## src/rtl/tl_pkg.sv

```systemverilog
// Shared types and constants for the traffic-light phase controller.
package tl_pkg;

  localparam int unsigned TL_TIMER_W = 8;

  localparam logic [2:0] LIGHT_RED    = 3'b100;
  localparam logic [2:0] LIGHT_YELLOW = 3'b010;
  localparam logic [2:0] LIGHT_GREEN  = 3'b001;

  typedef enum logic [2:0] {
    StMainGreen  = 3'd0,
    StMainYellow = 3'd1,
    StAllRed1    = 3'd2,
    StPedWalk    = 3'd3,
    StSideGreen  = 3'd4,
    StSideYellow = 3'd5,
    StAllRed2    = 3'd6
  } tl_state_t;

endpackage

```

## src/rtl/tl_phase_timer.sv

```systemverilog
// Phase down-counter: loads a duration on phase entry, counts 1 Hz ticks down to 0 and saturates.
module tl_phase_timer
  import tl_pkg::*;
#(
  parameter logic [TL_TIMER_W-1:0] RESET_VAL = 1
) (
  input  logic                  clk,
  input  logic                  rst,
  input  logic                  load,
  input  logic [TL_TIMER_W-1:0] load_val,
  input  logic                  tick,
  output logic [TL_TIMER_W-1:0] count,
  output logic                  expiring
);

  logic [TL_TIMER_W-1:0] count_q;

  // Load has priority over the tick decrement so a new phase starts at its full duration.
  always_ff @(posedge clk) begin
    if (rst) begin
      count_q <= RESET_VAL;
    end else if (load) begin
      count_q <= load_val;
    end else if (tick && (count_q != '0)) begin
      count_q <= count_q - 1'b1;
    end
  end

  assign count    = count_q;
  assign expiring = tick && (count_q == TL_TIMER_W'(1));

endmodule

```

## src/rtl/tl_phase_controller.sv

```systemverilog
// Two-road traffic-light phase controller with optional pedestrian crossing.
// Build option: define TL_PED_CROSSING_EN to include the pedestrian walk phase.
module tl_phase_controller
  import tl_pkg::*;
#(
  parameter int unsigned MAIN_GREEN_MIN = 10,
  parameter int unsigned SIDE_GREEN     = 6,
  parameter int unsigned YELLOW         = 3,
  parameter int unsigned ALL_RED        = 1,
  parameter int unsigned PED_WALK       = 5
) (
  input  logic                  clk,
  input  logic                  Reset_Sync,
  input  logic                  tick,
  input  logic                  side_sensor,
  input  logic                  ped_req,
  output logic [2:0]            main_light,
  output logic [2:0]            side_light,
  output logic                  walk,
  output logic [TL_TIMER_W-1:0] phase_remaining
);

  // Durations outside 1..255 cannot be represented by the phase timer.
  if (MAIN_GREEN_MIN < 1 || MAIN_GREEN_MIN > 255 || SIDE_GREEN < 1 || SIDE_GREEN > 255 ||
      YELLOW < 1 || YELLOW > 255 || ALL_RED < 1 || ALL_RED > 255 ||
      PED_WALK < 1 || PED_WALK > 255) begin : g_bad_duration
    $fatal(1, "tl_phase_controller: every phase duration must be in 1..255");
  end

  tl_state_t             state_q, state_d;
  logic                  advance;
  logic                  ped_pending;
  logic                  expiring;
  logic [TL_TIMER_W-1:0] count;
  logic [TL_TIMER_W-1:0] load_val;

  function automatic logic [TL_TIMER_W-1:0] dur_of(input tl_state_t st);
    case (st)
      StMainGreen:                dur_of = TL_TIMER_W'(MAIN_GREEN_MIN);
      StMainYellow, StSideYellow: dur_of = TL_TIMER_W'(YELLOW);
      StPedWalk:                  dur_of = TL_TIMER_W'(PED_WALK);
      StSideGreen:                dur_of = TL_TIMER_W'(SIDE_GREEN);
      default:                    dur_of = TL_TIMER_W'(ALL_RED);
    endcase
  endfunction

  // Next-state: timed phases leave on the expiring tick; main green also needs demand.
  always_comb begin
    state_d = state_q;
    case (state_q)
      StMainGreen: begin
        if (tick && (count <= TL_TIMER_W'(1)) && (side_sensor || ped_pending)) begin
          state_d = StMainYellow;
        end
      end
      StMainYellow: if (expiring) state_d = StAllRed1;
      StAllRed1:    if (expiring) state_d = ped_pending ? StPedWalk : StSideGreen;
      StPedWalk:    if (expiring) state_d = side_sensor ? StSideGreen : StAllRed2;
      StSideGreen:  if (expiring) state_d = StSideYellow;
      StSideYellow: if (expiring) state_d = StAllRed2;
      StAllRed2:    if (expiring) state_d = StMainGreen;
      default:      state_d = StAllRed2;
    endcase
  end

  assign advance  = (state_d != state_q);
  assign load_val = dur_of(state_d);

  // State register; reset lands in the clearance phase so both roads start red.
  always_ff @(posedge clk) begin
    if (Reset_Sync) begin
      state_q <= StAllRed2;
    end else begin
      state_q <= state_d;
    end
  end

  tl_phase_timer #(
    .RESET_VAL (TL_TIMER_W'(ALL_RED))
  ) u_timer (
    .clk      (clk),
    .rst      (Reset_Sync),
    .load     (advance),
    .load_val (load_val),
    .tick     (tick),
    .count    (count),
    .expiring (expiring)
  );

`ifdef TL_PED_CROSSING_EN
  logic ped_pending_q;

  // Pedestrian latch; clearing on walk entry wins over a same-cycle request.
  always_ff @(posedge clk) begin
    if (Reset_Sync) begin
      ped_pending_q <= 1'b0;
    end else if (advance && (state_d == StPedWalk)) begin
      ped_pending_q <= 1'b0;
    end else if (ped_req) begin
      ped_pending_q <= 1'b1;
    end
  end

  assign ped_pending = ped_pending_q;
  assign walk        = (state_q == StPedWalk);
`else
  logic unused_ped_req;

  assign unused_ped_req = ped_req;
  assign ped_pending    = 1'b0;
  assign walk           = 1'b0;
`endif

  // Moore lamp decode from the state register only.
  always_comb begin
    main_light = LIGHT_RED;
    side_light = LIGHT_RED;
    case (state_q)
      StMainGreen:  main_light = LIGHT_GREEN;
      StMainYellow: main_light = LIGHT_YELLOW;
      StSideGreen:  side_light = LIGHT_GREEN;
      StSideYellow: side_light = LIGHT_YELLOW;
      default: ;
    endcase
  end

  assign phase_remaining = count;

endmodule

```

## config.mk

```make
export PLATFORM = asap7
export DESIGN_NAME = tl_phase_controller
export DESIGN_NICKNAME = d
export VERILOG_FILES = /design/src/rtl/tl_pkg.sv /design/src/rtl/tl_phase_timer.sv /design/src/rtl/tl_phase_controller.sv
export SDC_FILE = /design/constraint.sdc
export NUM_CORES = 1
export LEC_CHECK = 0
export BUFFER_PORTS_ARGS = -buffer_cell BUFx2_ASAP7_75t_R
export CAP_MARGIN = 0
export CELL_PAD_IN_SITES_DETAIL_PLACEMENT = 2
export CELL_PAD_IN_SITES_GLOBAL_PLACEMENT = 2
export CORE_MARGIN = 2
export CORE_UTILIZATION = 31
export CORNER = TC
export CTS_BUF_LIST = BUFx4_ASAP7_75t_R
export CTS_CLUSTER_DIAMETER = 10
export DETAILED_ROUTE_END_ITERATION = 8
export PLACE_DENSITY = 0.89
export SETUP_SLACK_MARGIN = 5.0
export SYNTH_ARGS = -nofsm -noshare
export SYNTH_HDL_FRONTEND = slang
export SYNTH_SLANG_ARGS = --single-unit
```

## constraint.sdc

```tcl
# times in ps, capacitances in fF
create_clock -name clk -period 250 [get_ports clk]
set_input_delay 50 -clock clk [delete_from_list [all_inputs] [get_ports clk]]
set_output_delay 50 -clock clk [all_outputs]
set_load 5 [all_outputs]
```

Word-level counts from Yosys, hierarchy flattened
Index checks and enable logic that the tools add are counted.
- bits of input ports: 5
- word-level logic and storage cells: 39
- output and inout bits: 15
- bits in registers: 11
- reductions and logical operators: 9
- $lt $le $gt $ge: 1
- add/subtract/negate cells: 1
- multiplexer cells: 14
- equal/unequal tests: 12
- operators by type and width (kind ; count):
    two-way mux 3 bit ; 7
    case mux 3 bit (7 select lines) ; 1
    two-way mux 8 bit ; 2
    case mux 4 bit (4 select lines) ; 1
    == test 3 bit (second input constant) ; 5
    case mux 3 bit (2 select lines) ; 2
    == test 3 x 2 -> 1 bit (second input constant) ; 3
    == test 8 x 1 -> 1 bit (second input constant) ; 1
    less-or-equal comparator 8 x 1 -> 1 bit (second input constant) ; 1
    nonzero test 8 bit ; 1
    subtractor 8 x 1 -> 8 bit (second input constant) ; 1
    == test 3 x 1 -> 1 bit (second input constant) ; 2
    zero test 3 bit ; 2
    logical AND 1 bit ; 4
    != test 3 bit ; 1
    two-way mux 2 bit ; 1
    nonzero test 2 bit ; 1
    OR reduction 2 bit ; 1

Longest topological paths before layout
Gate-level depths: netlist (run 1).
- depth after elaboration: 9
- depth in mapped cells: 6
- depth with buffers taken out: 5

By module
A second synthesis (run 1) with hierarchy kept.
- cells, all modules: 115
- area, all modules: 12.787 µm²
- by module, submodules not included (module ; cells each ; instances ; area an instance (µm²) ; sequential area each (µm²)):
    tl_phase_timer ; 69 ; 1 ; 8.252 ; 2.333
    tl_phase_controller ; 46 ; 1 ; 4.534 ; 0.875

Least setup slack after synthesis (run 1)
Ideal clock, no wire load.
- path type: register to register
- start point: reg u_timer.count_q[4], in the netlist u_timer.count[4]
- end point: reg u_timer.count_q[6], in the netlist u_timer.count[6]
- slack: -3.3 ps
- arrival: 239.0 ps
- library setup time: 14.3 ps
- stages on the path, launching flop included: 7
- required time: 235.7 ps
- buffers on the path: 1
- clock period less this slack: 253.3 ps
- cells stage by stage: DFFHQNx1 AND4x1 BUFx6f AOI211x1 AND4x2 XNOR2x2 AND2x4
- cells in the longest elaborated chain, start to end: 7
- elaborated cells on any way between the ends: 20
- classes of those cells: add/sub (1); order compare (1); eq/ne (2); mux (10); reduce/logical (6)
- RTL lines (what ; RTL line ; source):
    start: declaration ; tl_phase_timer.sv:16 ; logic [TL_TIMER_W-1:0] count_q;
    start signal: assignment ; tl_phase_timer.sv:23 ; count_q <= load_val;
    start signal: assignment ; tl_phase_timer.sv:25 ; count_q <= count_q - 1'b1;
    less-or-equal comparator 8 x 1 -> 1 bit ; tl_phase_controller.sv:52 ; if (tick && (count <= TL_TIMER_W'(1)) && (side_sensor || ped_pending)) begin
    logical AND 1 bit (2 in a row) ; tl_phase_controller.sv:52 ;
    two-way mux 3 bit ; tl_phase_controller.sv:52 ;
    case mux 3 bit (7 select lines) ; tl_phase_controller.sv:50 ; case (state_q)
    != test 3 bit ; tl_phase_controller.sv:66 ; assign advance = (state_d != state_q);
    two-way mux 8 bit / nonzero test 2 bit (equally long branches) ; n/a ;
Several ways; a longest one is shown, not always the timed one. The select of a mux whose other input is x is not followed.
A chain may end at the register's enable or synchronous reset.

Worst setup path in the final report (run 1)
- start point: reg state_q[2]
- end point: reg u_timer.count_q[2], in the netlist u_timer.count[2]
- cells in the longest elaborated chain, start to end: 6
- elaborated cells on any way between the ends: 25
- classes of those cells: eq/ne (11); mux (10); reduce/logical (4)
- RTL lines (what ; RTL line ; source):
    start: declaration ; tl_phase_controller.sv:30 ; tl_state_t state_q, state_d;
    start signal: assignment ; tl_phase_controller.sv:72 ; state_q <= StAllRed2;
    start signal: assignment ; tl_phase_controller.sv:74 ; state_q <= state_d;
    == test 3 bit, or another cell as far along ; tl_phase_controller.sv:50 ;
    case mux 3 bit (7 select lines) ; tl_phase_controller.sv:50 ;
    == test 3 x 1 -> 1 bit / == test 3 bit (equally long branches) ; tl_phase_controller.sv:38 ; case (st)
    OR reduction 2 bit ; tl_phase_controller.sv:38 ;
    case mux 4 bit (4 select lines) ; tl_phase_controller.sv:38 ;
    two-way mux 8 bit ; tl_phase_timer.sv:22 ; end else if (load) begin
Several ways; a longest one is shown, not always the timed one.

==> results of run 1 <==
-- sequential cells by signal, summed over array words and instances, names as in the netlist --
signal,flops
u_timer.count,8
state_q,3
-- final cells by class --
cell class | instances | share of cell area, %
inverter | 15 | 3.862
multi-input combinational | 66 | 44.41
timing repair buffer | 49 | 24.46
tie | 1 | 0.2414
tap | 44 | 7.080
clock buffer | 4 | 2.253
sequential | 11 | 17.70
-- synth_stat cells --
cell type	count	share of area, %
AND4x2	2	1.9
NOR2x1	4	2.9
NAND3x1	1	1.3
OR2x4	1	0.97
INVx2	1	0.49
OA211x2	3	2.9
AO21x1	5	3.7
OR4x1	1	0.85
AND2x4	1	1.2
BUFx6f	2	2.4
NAND2x1	5	3.7
OR3x1	2	1.5
AOI211x1	2	2.9
AND4x1	3	2.6
AOI21x1	3	2.9
OR5x1	1	0.97
DFFHQNx1	11	27
OA21x2	6	5.1
BUFx3	3	2.2
AND3x1	11	8.0
AND5x1	1	0.97
OR2x2	1	0.73
BUFx2	2	1.2
AO32x2	1	1.1
OAI22x1	1	1.2
XNOR2x2	3	4.0
TIELOx1	1	0.37
XNOR2x1	1	1.5
AO21x2	1	0.85
NOR2x2	1	1.2
INVx1	14	5.1
AND2x2	2	1.5
AO31x2	2	3.9
OAI21x1	1	0.97
-- layer usage --
metal / vias to the layer above / track usage [%] / part of all wire, % / wire, µm
M3: 56 / 10.75 / 52 / 226
M2: 638 / 8.833 / 39 / 169
M1: 431 / - / - / -
M7: - / 0 / 0 / 0
M6: 0 / 0 / 0 / 0
M4: 21 / 0.8347 / 4.4 / 19
M5: 0 / 1.718 / 3.7 / 16
-- power breakdown --
part	total, W	internal [W]	switching, W
clock	0.0000476	0.0000286	0.0000190
sequential	0.0000929	0.0000801	0.0000128
combinational	0.000371	0.000185	0.000186
-- per-stage QoR --
stage                     total power [W]  cell area (µm²)  util, %  setup slack [ps]  std cells
after global routing            0.0005285            18.12    49.56            -8.563        190
after CTS                       0.0004737            17.00    46.49            -1.010        185
final                           0.0005116            18.12    49.56           -0.5165        190
after floorplan                 0.0003222            11.98        -           -0.9926        100
after global placement          0.0003881            15.44    42.22             3.431        172
after detailed placement        0.0003963            15.44    42.22            -1.613        172
-- worst max-delay path by stage --
stage / end / slack, ps / cells after the start
6_report: u_timer.count[2] / -0.5 / 7
5_1_grt: side_light[1] / -9 / 4
4_1_cts: main_light[1] / -1 / 4
3_5_place_dp: u_timer.count[6] / -2 / 5
3_3_place_gp: u_timer.count[0] / 3 / 6
2_1_floorplan: u_timer.count[6] / -1 / 6
-- cell families (layout without fill, tap and decap cells) --
family	count (synthesis)	in the layout	share of synthesized area [%]
other	1	1	0.3654
buffers and inverters	22	68	11.45
AND/OR/NAND/NOR	37	37	30.33
flip-flops	11	11	26.80
AO/OA/AOI/OAI	25	25	25.58
XOR/XNOR	4	4	5.481
-- what timing repair did --
item	in CTS	in global routing
endpoints found under the setup margin	12	12
resized for setup	9	12
pin swaps	5	12
setup buffers	9	5
==> results by group, run 1 <==
Run status
  – Status: complete, but fails checks
  – Failing checks: setup timing

Drt
  – Vias: 1146
  – DR pass1 iterations: 3
  – Via density: 6.032
  – DRC viols: 0
  – Post-DR wirelength/cell: 2.274 µm
  – ANT nets after route: 0
  – Final WL: 432 µm
  – Initial drt markers: 8

Cells and area
  – Area occupied by multi-input gates: 8.048 µm²
  – Share of cells above drive strength 1: 59.59%
  – Final #Nets: 152
  – Commonest non-fill, non-tap cells in the layout: BUFx3 (29), BUFx2 (14), INVx1 (13)
  – Ant diodes: 0
  – Storage cell area: 3.208 µm²
  – Layout filler cell count: 264
  – Most common cell after layout, fill and taps aside: BUFx3
  – Area growth syn-to-layout: 51.40%

Placed design
  – Final Wtd Congestion: 0.4724
  – Final HPWL DP: 263.2 µm
  – Port Buffer Count: 17

Setup path
  – FF-to-FF End: u_timer.count[2]
  – Most used cell along the critical path: BUFx3
  – Critical path launch point: state_q[2]
  – CP Class: reg2reg
  – CP cell instances: BUFx3 -> BUFx3 -> AOI21x1 -> OA211x2 -> OR2x4 -> AO21x1 -> AOI211x1
  – Crit path DAT: 287 ps
  – CP top delay family: compound AO/OA/AOI/OAI gates
  – Worst reg2reg path depth: 7
  – FF-to-FF setup slack: -0.5 ps
  – Worst Path Buf+Inv: 2
  – CP Capture Type: flip-flop
  – FF-to-FF Start: state_q[2]
  – Crit Path Max Fanout: 4
  – Worst path slowest cell: DFFHQNx1
  – Max incr delay on CP: 60 ps
  – Crit path required time: 287 ps
  – Critical path launch point type: flip-flop

STA
  – Setup WS post-layout: -0.5165 ps
  – Slew headroom: 83.40%
  – Min Hold Slack: 32.06 ps
  – RSZ-0062 raised after global routing: yes
  – # setup viols final: 2
  – Post-layout min period: 250.5 ps
  – Fin crit share: 100.2%
  – Final setup TNS: -0.7353 ps
  – Worst Tran Pin Value: 53.12 ps
  – Final Skew: 1.785 ps
  – Hold Vio Cnt, Final: 0
  – Final Max Tran Viols: 0
  – FMAX: 3992 MHz

Clocking
  – Num CTS Buffers: 3
  – CTS tree: built
  – Hold Buf Count CTS: 0
  – CTS sink count: 11
  – H-tree lvl count: 1
  – Clk buf depth: 2
  – Clock Latency Late Sink: 49 ps
  – CTS root buffer: BUFx4
  – Reg clk slew, reported paths: 16 ps

Power
  – Peak supply drop: 5484 µV
  – PD cells: 28230 nW/µm²
  – Pleak: 19.46 nW

Synthesis
  – Gate count of the mapped netlist: 100
  – Unique masters post-synth: 34
  – Post-synthesis net count: 105
  – Register area share after synthesis: 26.80%
  – Synth Warn #: 1
  – Synthesized area: 11.97 µm²
  – Syn_area_per_cell: 0.1197 µm²
  – Seq cells post-synth: 11

GRT
  – All-Layer GR Usage: 4.636%
  – Global-route wire length before repair: 592 µm
  – Number of global-route vias before repair: 1135
  – Pin count of the biggest net entering global routing: 9
  – GR Overflow Total: 0

Floorplanning
  – Initial core utilization: 32.73%
  – Die area: 104.3 µm²
  – Io pins: 20
  – Die Height: 10.21 µm
  – Die X: 10.21 µm
  – Row count: 22
  – Core ar.: 36.57 µm²

Hold path
  – Hold Path Sink: state_q[2]
  – Hold Path Class: in2reg
  – Hold Path Depth: 2
  – Min-delay src: Reset_Sync

Job
  – Max-cap viol count: 0
(Power assumes the default switching activity.)
==> inputs of run 2 (changes only) <==
==> constraint.sdc (replaced) <==
# times in ps, capacitances in fF
create_clock -name clk -period 250 [get_ports clk]
set_input_delay 12.5 -clock clk [delete_from_list [all_inputs] [get_ports clk]]
set_output_delay 12.5 -clock clk [all_outputs]
set_load 5 [all_outputs]
==> results by group, run 2 (synthesized netlist as in run 1, its figures left out) <==
STA
  – Final Max Tran Viols: 0
  – RSZ-0062 raised after global routing: yes
  – Setup WS post-layout: 6.596 ps
  – # setup viols final: 0
  – Worst Tran Pin Value: 62.86 ps
  – FMAX: 4108 MHz
  – Fin crit share: 97.36%
  – Hold Vio Cnt, Final: 0
  – Post-layout min period: 243.4 ps
  – Final Skew: 1.604 ps
  – Slew headroom: 80.36%

GRT
  – Number of global-route vias before repair: 1060
  – GR Overflow Total: 0
  – Pin count of the biggest net entering global routing: 10
  – All-Layer GR Usage: 4.059%
  – GR Util M2: 7.853%
  – M4 Track Usage GR: 0.7552%
  – Global-route wire length before repair: 522 µm
  – Routing usage on M3: 9.174%
  – Most Crowded Layer GR: M3

Cells and area
  – Area growth syn-to-layout: 39.95%
  – Ant diodes: 0
  – Commonest non-fill, non-tap cells in the layout: BUFx3 (27), BUFx2 (17), INVx1 (14)
  – Final #Nets: 148
  – Final std cells w/o fill: 186
  – Final core occ: 45.81%
  – Max reg flops: 8
  – Share of cells above drive strength 1: 54.23%
  – Post-route cell area: 16.75 µm²
  – Most common cell after layout, fill and taps aside: BUFx3
  – Largest Register: u_timer.count
  – Top flop regs: u_timer.count: 8 flops, state_q: 3 flops

Floorplanning
  – Row count: 22
  – Die area: 104.3 µm²
  – Io pins: 20
  – Core ar.: 36.57 µm²
  – Initial core utilization: 32.73%
  – Die X: 10.21 µm
  – Die Height: 10.21 µm

Drt
  – ANT nets after route: 0
  – Vias: 1075
  – Post-DR wirelength/cell: 1.935 µm
  – DRC viols: 0
  – Initial drt markers: 26
  – Via density: 5.780
  – Final WL: 360 µm
  – DR pass1 iterations: 3

Setup path
  – Crit Path Max Fanout: 6
  – Critical path launch point: u_timer.count[2]
  – Worst reg2reg path depth: 5
  – FF-to-FF setup slack: 7 ps
  – Worst path slowest cell: DFFHQNx1
  – Max incr delay on CP: 64 ps
  – FF-to-FF Start: u_timer.count[2]
  – FF-to-FF End: u_timer.count[0]
  – CP Capture Type: flip-flop
  – Critical path launch point type: flip-flop
  – Crit path required time: 296 ps
  – CP cell instances: AND4x2 -> AO32x2 -> NOR2x2 -> OR5x1 -> AO21x2
  – Crit path DAT: 290 ps
  – CP Class: reg2reg

Hold path
  – Hold Path Sink: u_timer.count[2]
  – Min-delay src: tick
  – Hold Path Class: in2reg
  – Hold Path Depth: 3

Clocking
  – CTS sink count: 11
  – Reg clk slew, reported paths: 16 ps
  – CTS tree: built
  – Clk buf depth: 2
  – Clock Latency Late Sink: 48 ps
  – Num CTS Buffers: 3
  – CTS root buffer: BUFx4
  – H-tree lvl count: 1

Placed design
  – Final Wtd Congestion: 0.4776
  – Dpl ws: 0.3702 ps
  – Placed Area: 15.38 µm²
  – Final HPWL DP: 276.9 µm
  – Port Buffer Count: 17
  – DP Cell Count: 172

Power
  – Pleak: 17.00 nW
  – Peak supply drop: 5427 µV
  – PD cells: 28260 nW/µm²

Run status
  – Status: complete, no violations

Job
  – Max-cap viol count: 0
-- run 2: cell count changes in the layout (fill, tap and decap cells not counted), sizes merged --
| cell | previous run | this run |
|---|---|---|
| BUF | 53 | 49 |
-- run 2: layout make-up --
| class | instances | area [µm²] |
|---|---|---|
| Timing Repair Buffer | 45 | 3.747 |
| Fill cell | 239 | 19.81 |
| Inverter | 15 | 0.6707 |
| Clock buffer | 4 | 0.4082 |
| Sequential cell | 11 | 3.208 |
| Multi-Input combinational cell | 66 | 7.392 |
| Tie cell | 1 | 0.04374 |
| Tap cell | 44 | 1.283 |
-- run 2: critical path, delay by kind of cell (launching register included) --
family / cells / cell delay [ps]
AOI/OAI and AO/OA: 2 / 63
DFF: 1 / 64
and+or+nand+nor: 3 / 114
-- run 2: worst max path at each step --
| stage | to | slack, ps | cells past startpoint |
|---|---|---|---|
| 6_report | u_timer.count[0] | 7 | 5 |
| 5_1_grt | side_light[1] | -0.5 | 5 |
| 4_1_cts | u_timer.count[0] | 3 | 5 |
| 3_5_place_dp | u_timer.count[0] | 0.4 | 5 |
| 3_3_place_gp | u_timer.count[2] | 8 | 5 |
| 2_1_floorplan | u_timer.count[6] | -1 | 6 |
-- run 2: layer usage --
| metal | routed length, µm | vias to the layer above | share of wire, % |
|---|---|---|---|
| M1 | - | 425 | - |
| M4 | 13 | 17 | 3.6 |
| M7 | 0 | - | 0 |
| M2 | 137 | 598 | 38 |
| M5 | 11 | 0 | 3.1 |
| M3 | 197 | 35 | 55 |
| M6 | 0 | 0 | 0 |
-- run 2: what timing repair did --
| item | 4_1_cts | 5_1_grt |
|---|---|---|
| hold buffers | 1 | 0 |
| endpoints found under the hold margin | 5 | 0 |
| pin swaps | 0 | 1 |
| setup buffers | 2 | 7 |
| endpoints found under the setup margin | 5 | 5 |
| gates resized for setup | 2 | 1 |
| cloned | 0 | 0 |
-- run 2: through the flow --
step / hold slack, ps / TNS, ps / total power, W
finish: 3.211 / 0 / 0.0004734
global route: 2.138 / -0.4998 / 0.0004887
CTS: 2.711 / 0 / 0.0004505
detailed placement: 46.39 / 0 / 0.0003941
global placement: 45.37 / 0 / 0.0003851
floorplan: 18.23 / -0.9926 / 0.0003222
-- run 2: power by group --
group	internal, W	switching, W	total (W)
clock	0.0000286	0.0000184	0.0000470
sequential	0.0000802	0.0000158	0.0000960
combinational	0.000164	0.000167	0.000330
